==> config.mk <==
export PLATFORM = ihp-sg13g2
export DESIGN_NAME = slave_mem_sequencer
export DESIGN_NICKNAME = d
export VERILOG_FILES = /design/src/rtl/slave_mem_sequencer.sv
export SDC_FILE = /design/constraint.sdc
export NUM_CORES = 1
export LEC_CHECK = 0
export ABC_AREA = 1
export BUFFER_PORTS_ARGS = -buffer_cell sg13g2_buf_2
export CAP_MARGIN = 20
export CORE_MARGIN = 22
export CORE_UTILIZATION = 40
export DETAILED_ROUTE_END_ITERATION = 12
export PLACE_DENSITY = 0.71
export SLEW_MARGIN = 25
export SYNTH_ARGS = -nofsm -noshare
export SYNTH_HDL_FRONTEND = slang
export SYNTH_SLANG_ARGS = --single-unit
==> constraint.sdc <==
create_clock -name clock -period 2.8 [get_ports clock]
set_input_delay 0.56 -clock clock [delete_from_list [all_inputs] [get_ports clock]]
set_output_delay 0.56 -clock clock [all_outputs]
set_load 0.01 [all_outputs]
==> src/rtl/slave_mem_sequencer.sv <==
// Sequencer: loads a byte stream into a slave RAM, pulses a DUT start, then streams the RAM back out.
// Latency: one slave access per byte, each followed by a wait for DataRdy; RUN bounded by TIMEOUT cycles.
// Backpressure: in_ready only in WR_REQ; out_valid/out_data held stable in OUT until out_ready.
module slave_mem_sequencer #(
  parameter int ADDR_W  = 10,
  parameter int DATA_W  = 64,
  parameter int TIMEOUT = 200000000
) (
  input  logic                  clock,
  input  logic                  reset,
  input  logic                  go,
  input  logic [ADDR_W-1:0]     base_addr,
  input  logic [ADDR_W:0]       len,
  input  logic                  in_valid,
  input  logic [7:0]            in_data,
  output logic                  in_ready,
  output logic                  out_valid,
  output logic [7:0]            out_data,
  input  logic                  out_ready,
  output logic                  start_port,
  input  logic                  done_port,
  output logic [1:0]            S_oe_ram,
  output logic [1:0]            S_we_ram,
  output logic [2*ADDR_W-1:0]   S_addr_ram,
  output logic [2*DATA_W-1:0]   S_Wdata_ram,
  output logic [13:0]           S_data_ram_size,
  input  logic [2*DATA_W-1:0]   Sout_Rdata_ram,
  input  logic [1:0]            Sout_DataRdy,
  output logic                  busy,
  output logic                  seq_done,
  output logic                  timeout
);

  typedef enum logic [3:0] {
    IDLE, WR_REQ, WR_WAIT, START, RUN, RD_REQ, RD_WAIT, OUT, FIN
  } state_t;

  state_t state, state_nxt;

  logic [ADDR_W-1:0] base_q;
  logic [ADDR_W:0]   len_q;
  logic [ADDR_W:0]   idx;
  logic [ADDR_W:0]   idx_inc;
  logic              idx_last;
  logic [31:0]       run_cnt;
  logic [31:0]       run_nxt;
  logic              run_expire;
  logic [ADDR_W-1:0] slv_addr;
  logic              slv_rdy;
  logic [7:0]        slv_dat;
  logic              wr_fire;
  logic              we0;
  logic              oe0;
  logic              access;
  // A DataRdy seen in the request cycle itself is remembered so the wait state still sees it.
  logic              early_vld;
  logic [7:0]        early_dat;
  // Channel 1 and the upper read-data bits are never consumed.
  logic              unused_bits;

  assign unused_bits = ^{Sout_Rdata_ram[2*DATA_W-1:8], Sout_DataRdy[1]};

  assign idx_inc    = idx + (ADDR_W+1)'(1);
  assign idx_last   = (idx_inc == len_q);
  assign slv_addr   = base_q + idx[ADDR_W-1:0];
  assign slv_rdy    = Sout_DataRdy[0] | early_vld;
  assign slv_dat    = early_vld ? early_dat : Sout_Rdata_ram[7:0];
  assign run_nxt    = run_cnt + 32'd1;
  assign run_expire = (run_nxt == 32'(TIMEOUT));
  assign wr_fire    = (state == WR_REQ) && in_valid;
  assign access     = we0 | oe0;

  // Only channel 0 is ever driven; every slave field is zero outside a request cycle.
  assign S_we_ram        = {1'b0, we0};
  assign S_oe_ram        = {1'b0, oe0};
  assign S_addr_ram      = {{ADDR_W{1'b0}}, (access ? slv_addr : {ADDR_W{1'b0}})};
  assign S_Wdata_ram     = {{DATA_W{1'b0}}, {(DATA_W-8){1'b0}}, (we0 ? in_data : 8'h00)};
  assign S_data_ram_size = {7'd0, (access ? 7'd8 : 7'd0)};

  // State register; reset aborts any sequence in flight.
  always_ff @(posedge clock or posedge reset) begin
    if (reset) state <= IDLE;
    else       state <= state_nxt;
  end

  // Next-state decode and per-state strobes.
  always_comb begin
    state_nxt  = state;
    in_ready   = 1'b0;
    out_valid  = 1'b0;
    start_port = 1'b0;
    seq_done   = 1'b0;
    we0        = 1'b0;
    oe0        = 1'b0;
    busy       = (state != IDLE);
    case (state)
      IDLE:    if (go) state_nxt = (len == '0) ? START : WR_REQ;
      WR_REQ: begin
        in_ready = 1'b1;
        if (in_valid) begin
          we0       = 1'b1;
          state_nxt = WR_WAIT;
        end
      end
      WR_WAIT: if (slv_rdy) state_nxt = idx_last ? START : WR_REQ;
      START: begin
        start_port = 1'b1;
        state_nxt  = RUN;
      end
      RUN: begin
        if (done_port)       state_nxt = (len_q == '0) ? FIN : RD_REQ;
        else if (run_expire) state_nxt = FIN;
      end
      RD_REQ: begin
        oe0       = 1'b1;
        state_nxt = RD_WAIT;
      end
      RD_WAIT: if (slv_rdy) state_nxt = OUT;
      OUT: begin
        out_valid = 1'b1;
        if (out_ready) state_nxt = idx_last ? FIN : RD_REQ;
      end
      FIN: begin
        seq_done  = 1'b1;
        state_nxt = IDLE;
      end
      default: state_nxt = IDLE;
    endcase
  end

  // Sequence context: latched parameters, byte index, RUN counter, readback byte and status.
  always_ff @(posedge clock or posedge reset) begin
    if (reset) begin
      base_q    <= '0;
      len_q     <= '0;
      idx       <= '0;
      run_cnt   <= '0;
      out_data  <= '0;
      timeout   <= 1'b0;
      early_vld <= 1'b0;
      early_dat <= '0;
    end else begin
      early_vld <= (wr_fire || (state == RD_REQ)) && Sout_DataRdy[0];
      early_dat <= Sout_Rdata_ram[7:0];
      case (state)
        IDLE: begin
          if (go) begin
            base_q  <= base_addr;
            len_q   <= len;
            idx     <= '0;
            timeout <= 1'b0;
          end
        end
        WR_WAIT: if (slv_rdy) idx <= idx_inc;
        START:   run_cnt <= '0;
        RUN: begin
          run_cnt <= run_nxt;
          if (done_port)       idx     <= '0;
          else if (run_expire) timeout <= 1'b1;
        end
        RD_WAIT: if (slv_rdy) out_data <= slv_dat;
        OUT:     if (out_ready) idx <= idx_inc;
        default: ;
      endcase
    end
  end

endmodule
=== Yosys cells after proc, flatten, opt, wreduce, memory -nomap -nowiden ===
Cells that the tools add are included.

* $add $sub $neg: 3
* Multiply operators: 0
* Div/mod/pow operators: 0
* Order comparisons: 0
* Equality and inequality tests: 19
* Shift operators: 0
* Mux-type cells: 33
* Bitwise operators: 2
* Reduce and logical (&&, ||, !) cells: 15

{| class="wikitable"
|+ Operators with widths
! cell !! count
|-
| $pmux W32 S2 || 1
|-
| $mux W11 || 4
|-
| $pmux W11 S4 || 1
|-
| $mux W4 || 10
|-
| $add A32 B1 Y32 const B || 1
|-
| $eq A32 B28 Y1 const B || 1
|-
| $pmux W4 S8 || 1
|-
| $logic_not A11 Y1 || 2
|-
| $eq A4 B3 Y1 const B || 4
|-
| $mux W8 || 2
|-
| $ne A2 B2 Y1 const B || 8
|-
| $add A11 B1 Y11 const B || 1
|-
| $eq A11 B11 Y1 || 1
|-
| $add A10 B10 Y10 || 1
|-
| $mux W1 || 10
|-
| $mux W10 || 1
|-
| $eq A4 B2 Y1 const B || 2
|-
| $reduce_bool A4 Y1 || 2
|-
| $reduce_and A6 Y1 || 1
|-
| $reduce_and A5 Y1 || 1
|-
| $eq A4 B1 Y1 const B || 1
|-
| $eq A4 B4 Y1 const B || 1
|-
| $logic_not A4 Y1 || 1
|-
| $mux W2 || 2
|-
| 8 further kinds || 12
|}

* Register bits: 86
* Latch bits: 0
* RAM bits: 0
* Bits in read-only memories: 0
* Bits of input ports: 165
* Output and inout bits: 180
* Memories: 0

=== Longest topological paths before layout ===
* Depth in word-level cells: 5
* Mapped depth: 24
* Depth with buffers taken out: 22

=== Least setup slack after synthesis ===
Ideal clock, no wire load.

* Path type: reg2reg
* From: register run_cnt[0]
* To: register state[0]
* Arrival: 2.221 ns
* Setup slack: 0.459 ns
* Stages on the path, launching flop included: 24
* Path buffers: 2
* Period minus slack after synthesis: 2.341 ns
* Cells stage by stage: dfrbpq_1 -> nand2_2 -> nor3_2 -> nand4_1 -> nor3_2 -> nand4_1 -> buf_4 -> nor3_2 -> nand4_1 -> buf_4 -> nor3_2 -> nand4_1 -> nor2_2 -> nand3_1 -> nand2_2 -> nand2_2 -> nor2b_2 -> nand2_2 -> nor2_2 -> nand3_1 -> nand2_2 -> nand2_2 -> nand2_1 -> nand2_1

* Longest elaborated chain between the ends: 4

{| class="wikitable"
|+ RTL lines
! what !! line !! text
|-
| start: declaration || 45 || <nowiki>logic [31:0] run_cnt;</nowiki>
|-
| start signal: assignment || 157 || <nowiki>run_cnt <= run_nxt;</nowiki>
|-
| $add A32 B1 Y32 || 68 || <nowiki>assign run_nxt = run_cnt + 32'd1;</nowiki>
|-
| $eq A32 B28 Y1 || 69 || <nowiki>assign run_expire = (run_nxt == 32'(TIMEOUT));</nowiki>
|-
| $ne A3 B3 Y1 (no line) || n/a ||
|-
| $reduce_and A6 Y1 (no line) || n/a ||
|-
| end signal: assignment || 83 || <nowiki>else state <= state_nxt;</nowiki>
|-
| end: declaration || 38 || <nowiki>state_t state, state_nxt;</nowiki>
|}

No other way between the ends.
A chain may end at the register's enable or synchronous reset.

=== Final worst setup path ===
* From: register idx[1]
* To: output port S_addr_ram[5]

* Longest elaborated chain between the ends: 2

{| class="wikitable"
|+ RTL lines
! what !! line !! text
|-
| start: declaration || 42 || <nowiki>logic [ADDR_W:0] idx;</nowiki>
|-
| start signal: assignment || 154 || <nowiki>WR_WAIT: if (slv_rdy) idx <= idx_inc;</nowiki>
|-
| start signal: assignment || 162 || <nowiki>OUT: if (out_ready) idx <= idx_inc;</nowiki>
|-
| $add A10 B10 Y10 || 65 || <nowiki>assign slv_addr = base_q + idx[ADDR_W-1:0];</nowiki>
|-
| $mux W10 || 76 || <nowiki>assign S_addr_ram = {{ADDR_W{1'b0}}, (access ? slv_addr : {ADDR_W{1'b0}})};</nowiki>
|-
| end: declaration || 24 || <nowiki>output logic [2*ADDR_W-1:0] S_addr_ram,</nowiki>
|}

No other way between the ends.

==> summary.md <==
| Metric | Value |
|---|---|
| Outcome | finished, violations left |
| Failing checks | max-fanout violations, negative setup slack |
| Vias | 4,295 |
| Warnings, synthesis | 1 |
| CTS root buf | buf_8 |
| Core ar. | 0.0233 sq mm |
| Main flop type after synthesis | dfrbpq_1 |
| H-tree depth | 4 |
| Maxcap violations | 0 |
| Worst Setup Start Kind | flip-flop |
| Drt drc | 0 |
| Final Setup Violations | 1 |
| Worst Clk Skew | 10.6 ps |
| Port Buf Inserts | 78 |
| 1st-pass router iterations | 4 |
| GR Overflow Total | 0 |
| Period utilization | 101% |
| Avg Cell Area, Syn | 13.2 sq um |
| Layout Nets | 1,043 |
| Area after DPL | 0.0104 sq mm |
| Yosys cell types | 27 |
| Final HPWL DP | 16,600 microns |
| Die W | 199 microns |
| Slew @ Worst Pin | 425 ps |
| CP Class | reg -> out |
| Reg clk slew, reported paths | 30 ps |
| Placed Cells incl. Taps | 822 |
| Cell row count | 40 |
| CP max FO | 3 |
| Cell Area, Synth | 0.00955 sq mm |
| Routed WL | 20,600 microns |
| Commonest non-fill, non-tap cell in the layout | tielo |
| Final Util | 49.4% |
| Reg2reg path depth | 20 |
| WP data arrival | 2260 ps |
| Clock Path Buffers | 2 |
| Wirelength per Cell | 23.3 microns |
| PnR Total Power | 4.41 mW |
| Reg2Reg Launch Point | run_cnt[1]$_DFFE_PP0P_ |
| Max-fanout violation count | 1 |
| Most frequent cells in the layout | tielo (145), inv_1 (92), o21ai_1 (87) |
| Fin crit period | 2820 ps |
| Post-synthesis sequential area ratio | 44.1% |
| DRT antenna net count | 0 |
| Slowest CP cell | dfrbpq_2 |
| Post-route cell area | 0.0115 sq mm |
| CP Capture Type | output pin |
| Total track usage | 6.60% |
| Setup TNS | -23.3 ps |
| Latest clock arrival within the worst-skew pair | 300 ps |
| Die ar. | 0.0394 sq mm |
| Setup ws final | -23.3 ps |
| Non-Filler Instances | 886 |
| Tap Cells | 0 |
| Slew headroom | 83.1% |
| Initial antenna violation count | 0 |
| Syn Inst Count | 724 |
| Peak VDD IR | 0.00657 V |
| WHS Path Cells | 2 |
| Worst Hold Class | reg -> reg |
| CP most frequent cell | buf_1 |
| Vias in the first global route | 4,323 |
| RSZ-0062 raised after global routing | yes |
| Lkg Pwr | 791 nW |
| First-pass GRT wire length | 29,400 microns |
| PwrDens | 383 mW/mm^2 |
| ANT cells | 0 |
| Share of cells above drive strength 1 | 13.9% |
| #FFs+latches synth | 86 |
| Required time worst endpoint | 2240 ps |
| Max incr delay on CP | 200 ps |
| Starting density of the core | 41.0% |
| Hold_buf cts | 0 |
| Die extent in y | 199 microns |
| Hold Startpoint | run_cnt[13]$_DFFE_PP0P_ |
| Via/cell ratio | 4.85 |
| Slew Limit Fails | 0 |
| GP Congestion | 0.573 |
| Synthesis-to-layout area growth | 20.5% |
| Io pins | 345 |
| Max Clk Rate | 354 MHz |
| Initial DRC Count | 198 |
| Final Hold Viols | 0 |
| Largest net degree at the start of global routing | 17 |
| Critical Path Source | idx[1]$_DFFE_PP0P_ |
| Inserted Clock Buffers | 17 |
| CP Cell Sequence | xor2_1 > and2_1 > a21oi_2 > nand2b_1 > o21ai_1 > nand2_1 > o21ai_1 > nand2_1 > o21ai_1 > nand2_1 > buf_1 > buf_1 > buf_1 > buf_1 > buf_1 > buf_1 > buf_1 > buf_1 > buf_1 > buf_1 > buf_1 > nor2b_1 > buf_2 |
| Clk sinks | 86 |
| CTS tree | done |
## layer usage
| layer | global-route usage [%] | wire length (microns) |
|---|---|---|
| Metal4 | 0 | 358 |
| Metal5 | 0 | 0 |
| Metal2 | 16.8 | 11800 |
| Metal3 | 10.3 | 8410 |
## worst max-delay path: cells and delay by family, from the launching register on
kind | cells | cell delay (ps)
buf+inv | 12 | 810
flops | 1 | 200
xor+xnor | 1 | 120
simple gates | 6 | 590
compound gates | 4 | 250
## cells in the mapped netlist (11+ instances only)
| cell | instances | area (sq um) |
|---|---|---|
| a21oi_1 | 20 | 181 |
| buf_1 | 163 | 1180 |
| dfrbpq_1 | 86 | 4210 |
| inv_1 | 82 | 446 |
| nand2_1 | 85 | 617 |
| nand2b_1 | 14 | 127 |
| nand3_1 | 25 | 227 |
| nand4_1 | 12 | 131 |
| nor2_1 | 45 | 327 |
| nor2b_1 | 17 | 154 |
| nor3_1 | 16 | 145 |
| o21ai_1 | 87 | 789 |
| xnor2_1 | 25 | 363 |
| xor2_1 | 11 | 160 |
## cell families (layout without fill, tap and decap cells)
logic type      after synthesis  in the layout  synth area share (%)
compound gates              109            109                  10.4
simple gates                238            238                  21.2
xor+xnor                     36             36                  5.47
other cells                   1            145                0.0760
mux                           7              7                  1.33
flops                        86             86                  44.1
buf+inv                     247            265                  17.4
## cell type report
class,count,area [sq um]
Clock buffer,17,749
Clock inverter,10,54.4
Fill cell,1398,11800
Inverter,82,446
Multi-Input combinational cell,390,3710
Sequential cell,86,4220
Tie cell,145,1050
Timing Repair Buffer,156,1280
## power breakdown
group          total (mW)  switching, mW  internal [mW]
Combinational        1.01          0.626          0.381
Clock                1.26          0.399          0.865
Sequential           2.14          0.109           2.03
Total                4.41           1.13           3.27
## stage by stage
| stage | setup slack, ps | hold WS, ps |
|---|---|---|
| finish | -23.3 | 296 |
| global route | -240 | 319 |
| CTS | -0.199 | 293 |
| detailed placement | 211 | 284 |
| global placement | 237 | 281 |
| floorplan | 459 | 268 |
## flip-flops by register name (all words and copies together) (netlist names)
register / cells
run_cnt: 32
idx: 11
len_q: 11
base_q: 10
early_dat: 8
out_data: 8
state: 4
early_vld: 1
timeout: 1
## what timing repair did
item / in CTS / in global routing
setup buffers: 0 / 37
pin swaps: 0 / 21
gates resized for setup: 1 / 10
setup endpoints to repair: 1 / 7
## final timing paths
check	to	slack, ps
worst max-delay path	S_addr_ram[5]	-20
worst min-delay path	run_cnt[13]$_DFFE_PP0P_	300
worst max register to register	state[3]$_DFFE_PP0P_	110
worst min register to register	run_cnt[13]$_DFFE_PP0P_	300
max in group asynchronous	early_dat[6]$_DFF_PP0_	1550
min in group asynchronous	base_q[8]$_DFFE_PP0P_	720
Power figures use the tool's default switching activity.
